File: src/rtl/led_pattern_ctl.sv
// led_pattern_ctl: four-LED pattern generator with off, blink, running
// light and PWM breathing modes.
//   clk   - system clock, all state updates on the rising edge
//   rst   - asynchronous, active-high reset
//   ctrl  - mode select (0 off, 1 blink, 2 running, 3 breathing)
//   led   - registered LED drive, 1 = lit
module led_pattern_ctl #(
    parameter logic [23:0] TICK_CNT   = 24'd6_000_000,
    parameter logic [7:0]  BREATH_DIV = 8'd92
) (
    input  logic       clk,
    input  logic       rst,
    input  logic [1:0] ctrl,
    output logic [3:0] led
);

    typedef enum logic [1:0] {
        M_OFF    = 2'd0,
        M_BLINK  = 2'd1,
        M_RUN    = 2'd2,
        M_BREATH = 2'd3
    } mode_e;

    typedef enum logic {
        DIR_UP = 1'b0,
        DIR_DN = 1'b1
    } dir_e;

    mode_e       mode_q, mode_d;
    logic [23:0] tick_cnt_q, tick_cnt_d;
    logic        phase_q, phase_d;
    logic [3:0]  pos_q, pos_d;
    logic [7:0]  pwm_cnt_q, pwm_cnt_d;
    logic [7:0]  div_cnt_q, div_cnt_d;
    logic [7:0]  duty_q, duty_d;
    dir_e        dir_q, dir_d;
    logic [3:0]  led_q, led_d;

    logic chg;
    logic tick;
    logic pwm_wrap;
    logic div_done;

    assign chg      = (ctrl != mode_q);
    assign tick     = (tick_cnt_q == TICK_CNT - 24'd1);
    assign pwm_wrap = (pwm_cnt_q == 8'hFF);
    assign div_done = (div_cnt_q == BREATH_DIV - 8'd1);

    assign led = led_q;

    always_ff @(posedge clk or posedge rst) begin
        if (rst) begin
            mode_q     <= M_OFF;
            tick_cnt_q <= '0;
            phase_q    <= 1'b0;
            pos_q      <= 4'b0001;
            pwm_cnt_q  <= '0;
            div_cnt_q  <= '0;
            duty_q     <= '0;
            dir_q      <= DIR_UP;
            led_q      <= '0;
        end else begin
            mode_q     <= mode_d;
            tick_cnt_q <= tick_cnt_d;
            phase_q    <= phase_d;
            pos_q      <= pos_d;
            pwm_cnt_q  <= pwm_cnt_d;
            div_cnt_q  <= div_cnt_d;
            duty_q     <= duty_d;
            dir_q      <= dir_d;
            led_q      <= led_d;
        end
    end

    always_comb begin
        mode_d     = mode_e'(ctrl);
        tick_cnt_d = tick_cnt_q;
        phase_d    = phase_q;
        pos_d      = pos_q;
        pwm_cnt_d  = pwm_cnt_q;
        div_cnt_d  = div_cnt_q;
        duty_d     = duty_q;
        dir_d      = dir_q;
        led_d      = led_q;

        if (chg) begin
            // Restart the pattern; led keeps its value for this one cycle
            // so neither the old nor a half-initialised pattern leaks out.
            tick_cnt_d = '0;
            phase_d    = 1'b0;
            pos_d      = 4'b0001;
            pwm_cnt_d  = '0;
            div_cnt_d  = '0;
            duty_d     = '0;
            dir_d      = DIR_UP;
        end else begin
            unique case (mode_q)
                M_OFF: begin
                    led_d = 4'b0000;
                end
                M_BLINK: begin
                    tick_cnt_d = tick ? 24'd0 : tick_cnt_q + 24'd1;
                    if (tick) begin
                        phase_d = ~phase_q;
                    end
                    led_d = {4{phase_q}};
                end
                M_RUN: begin
                    tick_cnt_d = tick ? 24'd0 : tick_cnt_q + 24'd1;
                    if (tick) begin
                        pos_d = {pos_q[2:0], pos_q[3]};
                    end
                    led_d = pos_q;
                end
                M_BREATH: begin
                    pwm_cnt_d = pwm_cnt_q + 8'd1;
                    led_d     = {4{pwm_cnt_q < duty_q}};
                    if (pwm_wrap) begin
                        if (div_done) begin
                            div_cnt_d = '0;
                            // Reverse at the ends instead of wrapping.
                            if (dir_q == DIR_UP) begin
                                if (duty_q == 8'hFF) begin
                                    dir_d  = DIR_DN;
                                    duty_d = 8'hFE;
                                end else begin
                                    duty_d = duty_q + 8'd1;
                                end
                            end else begin
                                if (duty_q == 8'h00) begin
                                    dir_d  = DIR_UP;
                                    duty_d = 8'h01;
                                end else begin
                                    duty_d = duty_q - 8'd1;
                                end
                            end
                        end else begin
                            div_cnt_d = div_cnt_q + 8'd1;
                        end
                    end
                end
                default: begin
                    led_d = 4'b0000;
                end
            endcase
        end
    end

endmodule

File: config.mk
export PLATFORM = asap7
export DESIGN_NAME = led_pattern_ctl
export DESIGN_NICKNAME = d
export VERILOG_FILES = /design/src/rtl/led_pattern_ctl.sv
export SDC_FILE = /design/constraint.sdc
export NUM_CORES = 1
export LEC_CHECK = 0
export BUFFER_PORTS_ARGS = -buffer_cell BUFx2_ASAP7_75t_R
export CAP_MARGIN = 20
export CORE_MARGIN = 1.5
export CORE_UTILIZATION = 62
export CORNER = BC
export CTS_CLUSTER_SIZE = 12
export DETAILED_ROUTE_END_ITERATION = 8
export PLACE_DENSITY = 0.85
export SLEW_MARGIN = 20
export SYNTH_ARGS = -nofsm -noshare
export SYNTH_HDL_FRONTEND = slang
export SYNTH_SLANG_ARGS = --single-unit
export TNS_END_PERCENT = 10
File: constraint.sdc
# times in ps, capacitances in fF
create_clock -name clk -period 345 [get_ports clk]
set_input_delay 17.25 -clock clk [delete_from_list [all_inputs] [get_ports clk]]
set_output_delay 17.25 -clock clk [all_outputs]
set_load 10 [all_outputs]
==> results of run 1 <==
==> report_power, final <==
group          leakage, uW  switching (uW)  internal [uW]
registers          0.00609            6.97            158
clock network     0.000942             118           51.6
logic               0.0199            48.7           20.9
==> stage by stage <==
step	total power (uW)	instances	worst slack (ps)	hold slack, ps	area [sq um]
global route	417	486	54.0	4.78	57.1
floorplan	230	404	95.1	7.28	53.7
detailed placement	239	464	69.2	22.7	55.1
CTS	405	486	62.8	4.77	57.1
finish	404	486	60.5	3.86	57.1
global placement	238	464	72.6	22.5	55.1
==> worst max-delay path: cells and delay by family (launching register included) <==
family | cells | cell delay, ps
xor+xnor | 1 | 28
flops | 1 | 70
simple gates | 5 | 171
==> area by class of cell <==
| cell class | count | area (sq um) |
|---|---|---|
| well taps | 66 | 1.92 |
| fillers | 404 | 23.3 |
| clock inverters | 7 | 0.904 |
| clock buffers | 9 | 0.656 |
| inverters | 23 | 1.01 |
| flip-flops and latches | 60 | 22.7 |
| multi-input cells | 245 | 26.0 |
| tie cells | 60 | 2.62 |
| repair buffers | 16 | 1.21 |
==> flip-flops by register name, summed over array words and instances, names as in the netlist <==
register    flops
mode_q          2
led             4
duty_q          8
div_cnt_q       8
pos_q           4
phase_q         1
dir_q           1
tick_cnt_q     24
pwm_cnt_q       8
==> worst max-delay path by stage <==
stage	depth (start not counted)	end	slack [ps]	start
after floorplan	6	tick_cnt_q[13]	95	tick_cnt_q[4]
after global placement	6	div_cnt_q[3]	73	mode_q[1]
after detailed placement	6	div_cnt_q[3]	69	mode_q[1]
after CTS	6	div_cnt_q[3]	63	mode_q[1]
after global routing	6	div_cnt_q[3]	54	mode_q[1]
final	6	div_cnt_q[3]	60	mode_q[1]
==> routing by layer <==
layer	wire length [microns]	vias up	global-route usage
M1	-	1308	-
M2	305	1965	0.152
M3	432	141	0.143
M4	54	12	0.0140
M5	11	0	0.0191
M6	0	0	0
M7	0	-	0
==> what timing repair did <==
action / CTS / global route
hold buffers: 6 / 0
endpoints found under the setup margin: 0 / 0
hold endpoints to repair: 2 / 0
==> cells in the mapped netlist, drive strengths merged <==
cell,number
NOR2,11
AO221,1
OA211,5
DFFASRHQN,60
AO21,12
OR3,25
BUF,16
OR2,15
MAJ,1
OA22,2
NAND3,2
OR5,3
TIEHI,1
NAND2,20
XOR2,14
NOR3,2
AND3,35
INV,23
XNOR2,4
AND4,10
AO22,13
OAI22,7
AND5,2
OA21,4
AND2,18
OAI21,17
AOI21,6
AO32,2
OR4,14
==> layout by cell type, fill, tap and decap left out, types with 11 or more instances in the layout <==
cell / synthesis / routed
DFFASRHQNx1: 60 / 60
TIEHIx1: 1 / 60
AND3x1: 35 / 35
INVx1: 23 / 23
OR3x1: 23 / 23
BUFx2: 13 / 22
NAND2x1: 20 / 20
AND2x2: 17 / 17
OAI21x1: 17 / 17
XOR2x2: 14 / 14
AO22x1: 13 / 13
OR2x2: 12 / 12
OR4x1: 12 / 12
AO21x1: 11 / 11
==> cells by family after synthesis <==
family,Yosys count
adders and majority gates,1
other,1
AOI/OAI and AO/OA,69
and+or+nand+nor,157
xor gates and xnor gates,18
DFF,60
buffers and inverters,39
==> summary.md, run 1 <==
| Metric | Value |
|---|---|
| Tot GR Track Use | `0.0676` |
| Power density over the cells | `7090 nW/um^2` |
| Largest net degree at the start of global routing | `28` |
| Fin. Hold Viols | `0` |
| CP max stage delay | `70 ps` |
| Ratio of cells with drive above 1 in the final layout | `0.240` |
| Post-CTS sizing | `0` |
| WP data required | `377 ps` |
| CTS tree | `done` |
| DIE AREA | `146 sq um` |
| GP Congestion | `0.525` |
| Largest family of logic cells by synthesized area | `simple AND/OR/NAND/NOR gates` |
| Worst R2R Start | `mode_q[1]` |
| Slew Viols, Final | `0` |
| Worst Skew | `5.37 ps` |
| CP max-delay cell | `DFFASRHQNx1` |
| Yosys top cell area share | `0.445` |
| R2r setup slk | `60 ps` |
| Path type of the worst setup path | `register to register` |
| Post-layout min period | `285 ps` |
| Xor/xnor share of the synthesized area | `0.0565` |
| Reg2reg end | `div_cnt_q[3]` |
| Worst-path fanout max | `11` |
| Clock slew at reported path FFs | `29 ps` |
| I/O Buffers | `7` |
| Clock Path Buffers | `2` |
| First-pass GRT wire length | `1360 microns` |
| Synth Area per Inst | `0.148 sq um` |
| Period utilization | `0.825` |
| Number of global-route vias before repair | `3177` |
| DRC | `0` |
| Hold Path Class | `input pin to asynchronous set/reset pin` |
| Layout area overhead | `11.6%` |
| Cell area after synthesis | `51.1 sq um` |
| RSZ-0062 raised after global routing | `false` |
| Drt pass-1 iters | `4` |
| Core Util, Final | `0.710` |
| N_diodes | `0` |
| Fmax | `3510 MHz` |
| Worst-Margin Slew | `164 ps` |
| Yosys top cell by area | `DFFASRHQNx1` |
| Sequential share of the synthesized area | `0.445` |
| YS warnings | `1` |
| CTS Root Cell | `BUFx2` |
| Leak | `0.0269 uW` |
| Worst VDD drop | `0.00300 V` |
| Synth area leaders | `DFFASRHQNx1 44%, AND3x1 6.0%, XOR2x2 4.4%` |
| Initial core utilization | `0.636` |
| Vias | `3426` |
| Via density | `7.05` |
| Die H | `12.1 microns` |
| Status | `finished clean` |
| Max_slew headroom | `0.487` |
| Critical path, cell by cell | `OR4x2, OR4x1, AND2x2, OR4x1, XOR2x2, AND2x2` |
| Finish-stage setup viols | `0` |
| Maxcap violations | `0` |
| Area share of and/or/nand/nor cells after synthesis | `0.290` |
| Worst EP arrival | `317 ps` |
| #FFs+latches synth | `60` |
| Total CTS buffers | `9` |
| Worst Setup End Kind | `register` |
| FF-to-FF path depth | `6` |
| Post-DRT Antenna Nets | `0` |
| Drt initial violations | `72` |
| Wire per inst | `1.65 microns` |
| Yosys cell types | `37` |
| Final nets | `419` |
| Total setup buffers inserted after CTS | `0` |
| Sink Count | `60` |
| Global route overflow | `0` |
| Core area | `80.4 sq um` |
| Detail Placement HPWL | `589 microns` |
| Adder-cell share of the synthesized area | `0.00257` |
| Clock latency at the later pin of the worst-skew pair | `47 ps` |
| Post-synthesis compound-gate area fraction | `0.159` |
| I/O pin count | `8` |
| Chip width | `12.1 microns` |
| CTS HTree Levels | `3` |
| Startpoint Class | `register` |
| Mapped Cells | `345` |
| Std cell rows | `33` |
| Fin Setup TNS | `0 ps` |
| Drt total wl | `804 microns` |
Note: power is estimated with default switching activity, not from simulation.
==> run 2, diff against run 1 <==
Settings changed: CORE_UTILIZATION 62 to 56, PLACE_DENSITY 0.85 to 0.82.
Clock period 345 ps to 230 ps, I/O delays scaled along.
==> run 2 against run 1 <==
  * The run now ends with setup timing unresolved
  * Clock skew grew 0.25 ps
  * Global-route usage grew 0.33 points
  * Cell area grew 6.6%
  * Routed wire length grew 11%
  * First-iteration DRC count grew 21%
  * Fmax grew 18%
  * Power grew 53%
  * Clock power grew 50%
  * Clock-buffer cell count is the same
==> summary.md, run 2 (synthesized netlist as in run 1, its figures left out) <==
| Metric | Value |
|---|---|
| Power Internal | `354 uW` |
| CTS tree | `done` |
| Hold Path Class | `input pin to asynchronous set/reset pin` |
| Largest register FFs | `24` |
| Std cell rows | `34` |
| Post-layout min period | `242 ps` |
| Startpoint Class | `register` |
| Max_slew headroom | `0.672` |
| Clock slew at reported path FFs | `28 ps` |
| Wire per inst | `1.68 microns` |
| Status | `finished with violations` |
| Leak | `0.0326 uW` |
| Failing checks | `setup timing` |
| Clock latency at the later pin of the worst-skew pair | `48 ps` |
| Core Util, Final | `0.697` |
| Critical path, cell by cell | `OR5x1, OR4x1, OR4x1, OR5x1, XOR2x2, AND2x2` |
| Initial core utilization | `0.586` |
| Design Area, Final | `60.8 sq um` |
| Period utilization | `1.05` |
| Clock power share | `0.413` |
| Worst Skew | `5.62 ps` |
| I/O pin count | `8` |
| Worst slack at placement | `-9.34 ps` |
| CTS Root Cell | `BUFx2` |
| Drt initial violations | `87` |
| Via density | `6.87` |
| Chip width | `12.6 microns` |
| Worst EP arrival | `277 ps` |
| Sw frac | `0.429` |
| Combinational group share of total power | `0.194` |
| Area post-placement | `58.6 sq um` |
| Die H | `12.6 microns` |
| DIE AREA | `158 sq um` |
| Detail Placement HPWL | `644 microns` |
| Path type of the worst setup path | `register to register` |
| Total setup buffers inserted after CTS | `0` |
| Finish-stage setup viols | `4` |
| Tot GR Track Use | `0.0709` |
| Post-DRT Antenna Nets | `0` |
| GP Congestion | `0.525` |
| Number of global-route vias before repair | `3373` |
| I/O Buffers | `7` |
| Switching pwr | `265 uW` |
| Most frequent cells in the layout | `60 x DFFASRHQNx1, 60 x TIEHIx1, 39 x BUFx3` |
| Largest net degree at the start of global routing | `61` |
| Total CTS buffers | `9` |
| Maxcap violations | `0` |
| Core area | `87.2 sq um` |
| Clock Path Buffers | `2` |
| First-pass GRT wire length | `1520 microns` |
| WP data required | `265 ps` |
| CP max stage delay | `46 ps` |
| Buf/Inv on CP | `0` |
| Power density over the cells | `10200 nW/um^2` |
| RSZ-0062 raised after global routing | `true` |
| Global route overflow | `0` |
| Worst-path fanout max | `5` |
| Worst-Margin Slew | `105 ps` |
| N_diodes | `0` |
| Critical path's top delay family | `simple AND/OR/NAND/NOR gates` |
| Most flops, register | `tick_cnt_q` |
| Hold slack | `6.78 ps` |
| Worst Setup End Kind | `register` |
| Ratio of cells with drive above 1 in the final layout | `0.310` |
| Post-CTS sizing | `0` |
| Fmax | `4140 MHz` |
| Layout area overhead | `19.0%` |
| Worst VDD drop | `0.00403 V` |
| CTS HTree Levels | `3` |
| DRC | `0` |
| Sink Count | `60` |
| Sequential share of power | `0.393` |
| Slew Viols, Final | `0` |
| CP max-delay cell | `DFFASRHQNx1` |
| Vias | `3642` |
| Drt total wl | `891 microns` |
| Fin. Hold Viols | `0` |
| Drt pass-1 iters | `3` |
| Slack of the critical path | `-11.7 ps` |
| Final nets | `461` |
==> run 2: what timing repair did <==
item                                   in CTS  in global routing
endpoints found under the hold margin      61                  1
hold buffers                                9                  1
setup endpoints to repair                   6                  7
pin swaps                                   3                  0
==> run 2: power by group through the flow <==
stage	Combinational, uW	Clock (uW)	Sequential [uW]
6_report	120	255	243
5_1_grt	126	273	244
4_1_cts	120	257	243
3_5_place_dp	116	0	251
3_3_place_gp	115	0	251
2_1_floorplan	95.8	0	249
==> run 2: final timing paths <==
check,from,to,slack (ps),cells past startpoint
max in group asynchronous,rst,pos_q[0],165,5
min,rst,div_cnt_q[3],7,5
min in group clk,ctrl[0],mode_q[0],12,5
min reg2reg,pos_q[0],pos_q[1],41,1
max reg2reg,tick_cnt_q[5],tick_cnt_q[23],-12,6
max,tick_cnt_q[5],tick_cnt_q[23],-12,6
==> run 2: final cells by class <==
class / instances / area [sq um]
inverters: 23 / 1.01
well taps: 68 / 1.98
clock inverters: 7 / 0.889
flip-flops and latches: 60 / 22.7
repair buffers: 58 / 4.94
multi-input cells: 245 / 26.0
tie cells: 60 / 2.62
fillers: 460 / 26.4
clock buffers: 9 / 0.656
==> run 2: worst min-delay path: stages <==
cell	delay (ps)
BUFx2	10
BUFx2	12
BUFx2	12
INVx1	6
BUFx6f	27
==> run 2: per-layer routing <==
layer / vias up / routed length (microns) / track usage
M1: 1392 / - / -
M2: 2070 / 330 / 0.154
M3: 162 / 480 / 0.152
M4: 18 / 65 / 0.0169
M5: 0 / 15 / 0.0204
M6: 0 / 0 / 0
M7: - / 0 / 0
==> run 2: stage by stage <==
step                      cells  total power, uW  TNS [ps]
after floorplan             404              345     -68.6
after global placement      504              366     -16.1
after detailed placement    504              367     -24.7
after CTS                   529              620     -37.2
after global routing        530              643     -64.3
final                       530              619     -32.5
==> run 3, diff against run 2 <==
Settings changed: ABC_AREA from default to 1, CORE_UTILIZATION 56 to 57, PLACE_DENSITY 0.82 to 0.83.
==> run 3 against run 2 <==
  * Critical path depth increased by 3
  * Synthesized area increased by 24%
  * Sequential power increased by 5%
  * Clock-buffer cell count increased by 3
  * Global-route usage increased by 0.48 points
  * Register-to-register slack improved by 26 ps
  * Clock skew decreased by 1.9 ps
  * The run now ends clean
  * Flip-flop and latch count unchanged
  * First-iteration DRC count decreased by 5.7%
  * Clock power increased by 18%
==> summary.md, run 3 <==
| Metric | Value |
|---|---|
| Power density over the cells | `10500 nW/um^2` |
| Worst slack at placement | `20.3 ps` |
| Drt total wl | `1070 microns` |
| Path type of the worst setup path | `register to register` |
| Slew Viols, Final | `0` |
| Via density | `6.46` |
| RSZ-0062 raised after global routing | `false` |
| Top FF cell, synth | `DFFASRHQNx1` |
| Worst-Margin Slew | `75.4 ps` |
| CP max-delay cell | `DFFASRHQNx1` |
| GP Congestion | `0.545` |
| Post-synthesis compound-gate area fraction | `0.166` |
| Critical Path Most Common Cell | `NAND2x2` |
| Number of global-route vias before repair | `3957` |
| Wire per inst | `1.64 microns` |
| Placed instance count | `628` |
| CTS tree | `done` |
| Largest family of logic cells by synthesized area | `simple AND/OR/NAND/NOR gates` |
| Yosys cell types | `40` |
| Status | `finished clean` |
| Fmax | `4640 MHz` |
| Cell area after synthesis | `63.2 sq um` |
| DIE AREA | `183 sq um` |
| Layout area overhead | `13.3%` |
| Mapped Cells | `478` |
| Xor/xnor share of the synthesized area | `0.0410` |
| Period utilization | `0.936` |
| CP max stage delay | `56 ps` |
| Total CTS buffers | `9` |
| Clock Path Buffers | `2` |
| Largest net degree at the start of global routing | `43` |
| Max_slew headroom | `0.764` |
| Synth area leaders | `DFFASRHQNx1 36%, NAND2x1 11%, NOR2x1 10%` |
| Initial core utilization | `0.588` |
| First-pass GRT wire length | `1820 microns` |
| Std cell rows | `38` |
| Sequential share of the synthesized area | `0.360` |
| CTS Root Cell | `BUFx2` |
| Area share of and/or/nand/nor cells after synthesis | `0.364` |
| Global route overflow | `0` |
| I/O pin count | `8` |
| Most flops, register | `tick_cnt_q` |
| Clock latency at the later pin of the worst-skew pair | `46 ps` |
| Critical path, cell by cell | `NOR2x1, NAND2x2, INVx3, NAND2x2, INVx2, OAI21x1, INVx1, NAND2x1, AND3x1` |
| Core Util, Final | `0.667` |
| Leak | `0.0360 uW` |
| Buf/Inv on CP | `3` |
| WP data required | `263 ps` |
| Worst Skew | `3.71 ps` |
| Synth Area per Inst | `0.132 sq um` |
| Hold Path Class | `input pin to asynchronous set/reset pin` |
| Worst-path fanout max | `4` |
| Post-DRT Antenna Nets | `0` |
| Core area | `107 sq um` |
| Drt initial violations | `82` |
| Most frequent cells in the layout | `81 x NAND2x1, 72 x NOR2x1, 60 x DFFASRHQNx1, 60 x TIEHIx1, 56 x INVx1` |
| CTS HTree Levels | `3` |
| Critical path's top delay family | `simple AND/OR/NAND/NOR gates` |
| YS warnings | `1` |
| Maxcap violations | `0` |
| Tot GR Track Use | `0.0757` |
| Largest register FFs | `24` |
| Slack of the critical path | `14.7 ps` |
| Worst EP arrival | `248 ps` |
| Startpoint Class | `register` |
| Final nets | `578` |
| Yosys top cell area share | `0.360` |
| I/O Buffers | `7` |
| Clock slew at reported path FFs | `26 ps` |
| #FFs+latches synth | `60` |
| Drt pass-1 iters | `3` |
| N_diodes | `0` |
| Fin Setup TNS | `0 ps` |
| Detail Placement HPWL | `817 microns` |
| Worst Setup End Kind | `register` |
| DRC | `0` |
| Layout Cells excl Fill | `655` |
| Adder-cell share of the synthesized area | `0.00622` |
| Die H | `13.5 microns` |
| Ratio of cells with drive above 1 in the final layout | `0.212` |
| Finish-stage setup viols | `0` |
| Chip width | `13.5 microns` |
| Count leader, synth | `NAND2x1` |
| FFs w/ async S/R, synth | `1.00` |
| Sink Count | `60` |
| Worst VDD drop | `0.00623 V` |
| Fin. Hold Viols | `0` |
| Most common cell after layout, fill and taps aside | `NAND2x1` |
| Post-CTS sizing | `0` |
| Vias | `4229` |
| Yosys top cell by area | `DFFASRHQNx1` |
| Synth cell count leaders | `81 x NAND2x1, 72 x NOR2x1, 60 x DFFASRHQNx1` |
| Post-layout min period | `215 ps` |
run 3: cell count changes after synthesis, sizes merged, moves of 17 or more:
cell   before  now
AND3       35   18
AOI21       6   26
INV        23   61
NAND2      20   90
NOR2       11   73
OAI21      17   37
OR3        25    1
run 3: path summary, 6_finish.rpt:
kind | to | depth (start not counted) | startpoint | slack (ps)
setup reg to reg | tick_cnt_q[14] | 9 | tick_cnt_q[1] | 15
hold reg to reg | div_cnt_q[5] | 1 | div_cnt_q[5] | 39
max in group asynchronous | duty_q[7] | 6 | rst | 174
hold / removal | pos_q[1] | 5 | rst | 3
setup / recovery | tick_cnt_q[14] | 9 | tick_cnt_q[1] | 15
min in group clk | mode_q[0] | 4 | ctrl[0] | 3
run 3: per-stage QoR:
| step | power, uW | hold slack, ps | area (sq um) |
|---|---|---|---|
| global route | 780 | 0.782 | 71.7 |
| CTS | 758 | 0.177 | 71.6 |
| detailed placement | 458 | 15.6 | 69.2 |
| finish | 753 | 2.91 | 71.7 |
| floorplan | 429 | 1.53 | 65.8 |
| global placement | 456 | 15.7 | 69.2 |
run 3: logic make-up after synthesis:
| family | count (synthesis) |
|---|---|
| and+or+nand+nor | 234 |
| DFF | 60 |
| AOI/OAI and AO/OA | 91 |
| other | 1 |
| xor gates and xnor gates | 16 |
| adders and majority gates | 3 |
| buffers and inverters | 73 |
run 3: what timing repair did:
| item | in CTS | in global routing |
|---|---|---|
| setup buffers | 0 | 0 |
| hold buffers | 10 | 1 |
| endpoints found under the hold margin | 20 | 1 |
run 3: final cells by class:
class / count / area [sq um]
Clock buffer: 12 / 1.30
Tap cell: 76 / 2.22
Tie cell: 60 / 2.62
Multi-Input combinational cell: 344 / 36.5
Inverter: 61 / 2.80
Timing Repair Buffer: 38 / 3.18
Sequential cell: 60 / 22.7
Clock inverter: 4 / 0.350
Fill cell: 537 / 35.8
run 3: where the power goes:
part | total (uW) | internal [uW] | switching, uW | leakage [uW]
Sequential | 256 | 245 | 10.2 | 0.00612
Clock | 300 | 141 | 159 | 0.00126
Combinational | 198 | 62.0 | 136 | 0.0287
run 3: tightest hold or removal path, stage by stage:
cell	delay, ps
BUFx2	10
BUFx2	12
BUFx2	12
BUFx2	13
INVx2	13
run 3: routing by layer:
metal	up-vias	wire length, microns	track usage
M7	-	0	0
M6	0	0	0
M5	0	15	0.0195
M4	16	92	0.0127
M3	203	542	0.152
M2	2354	420	0.184
M1	1656	-	-
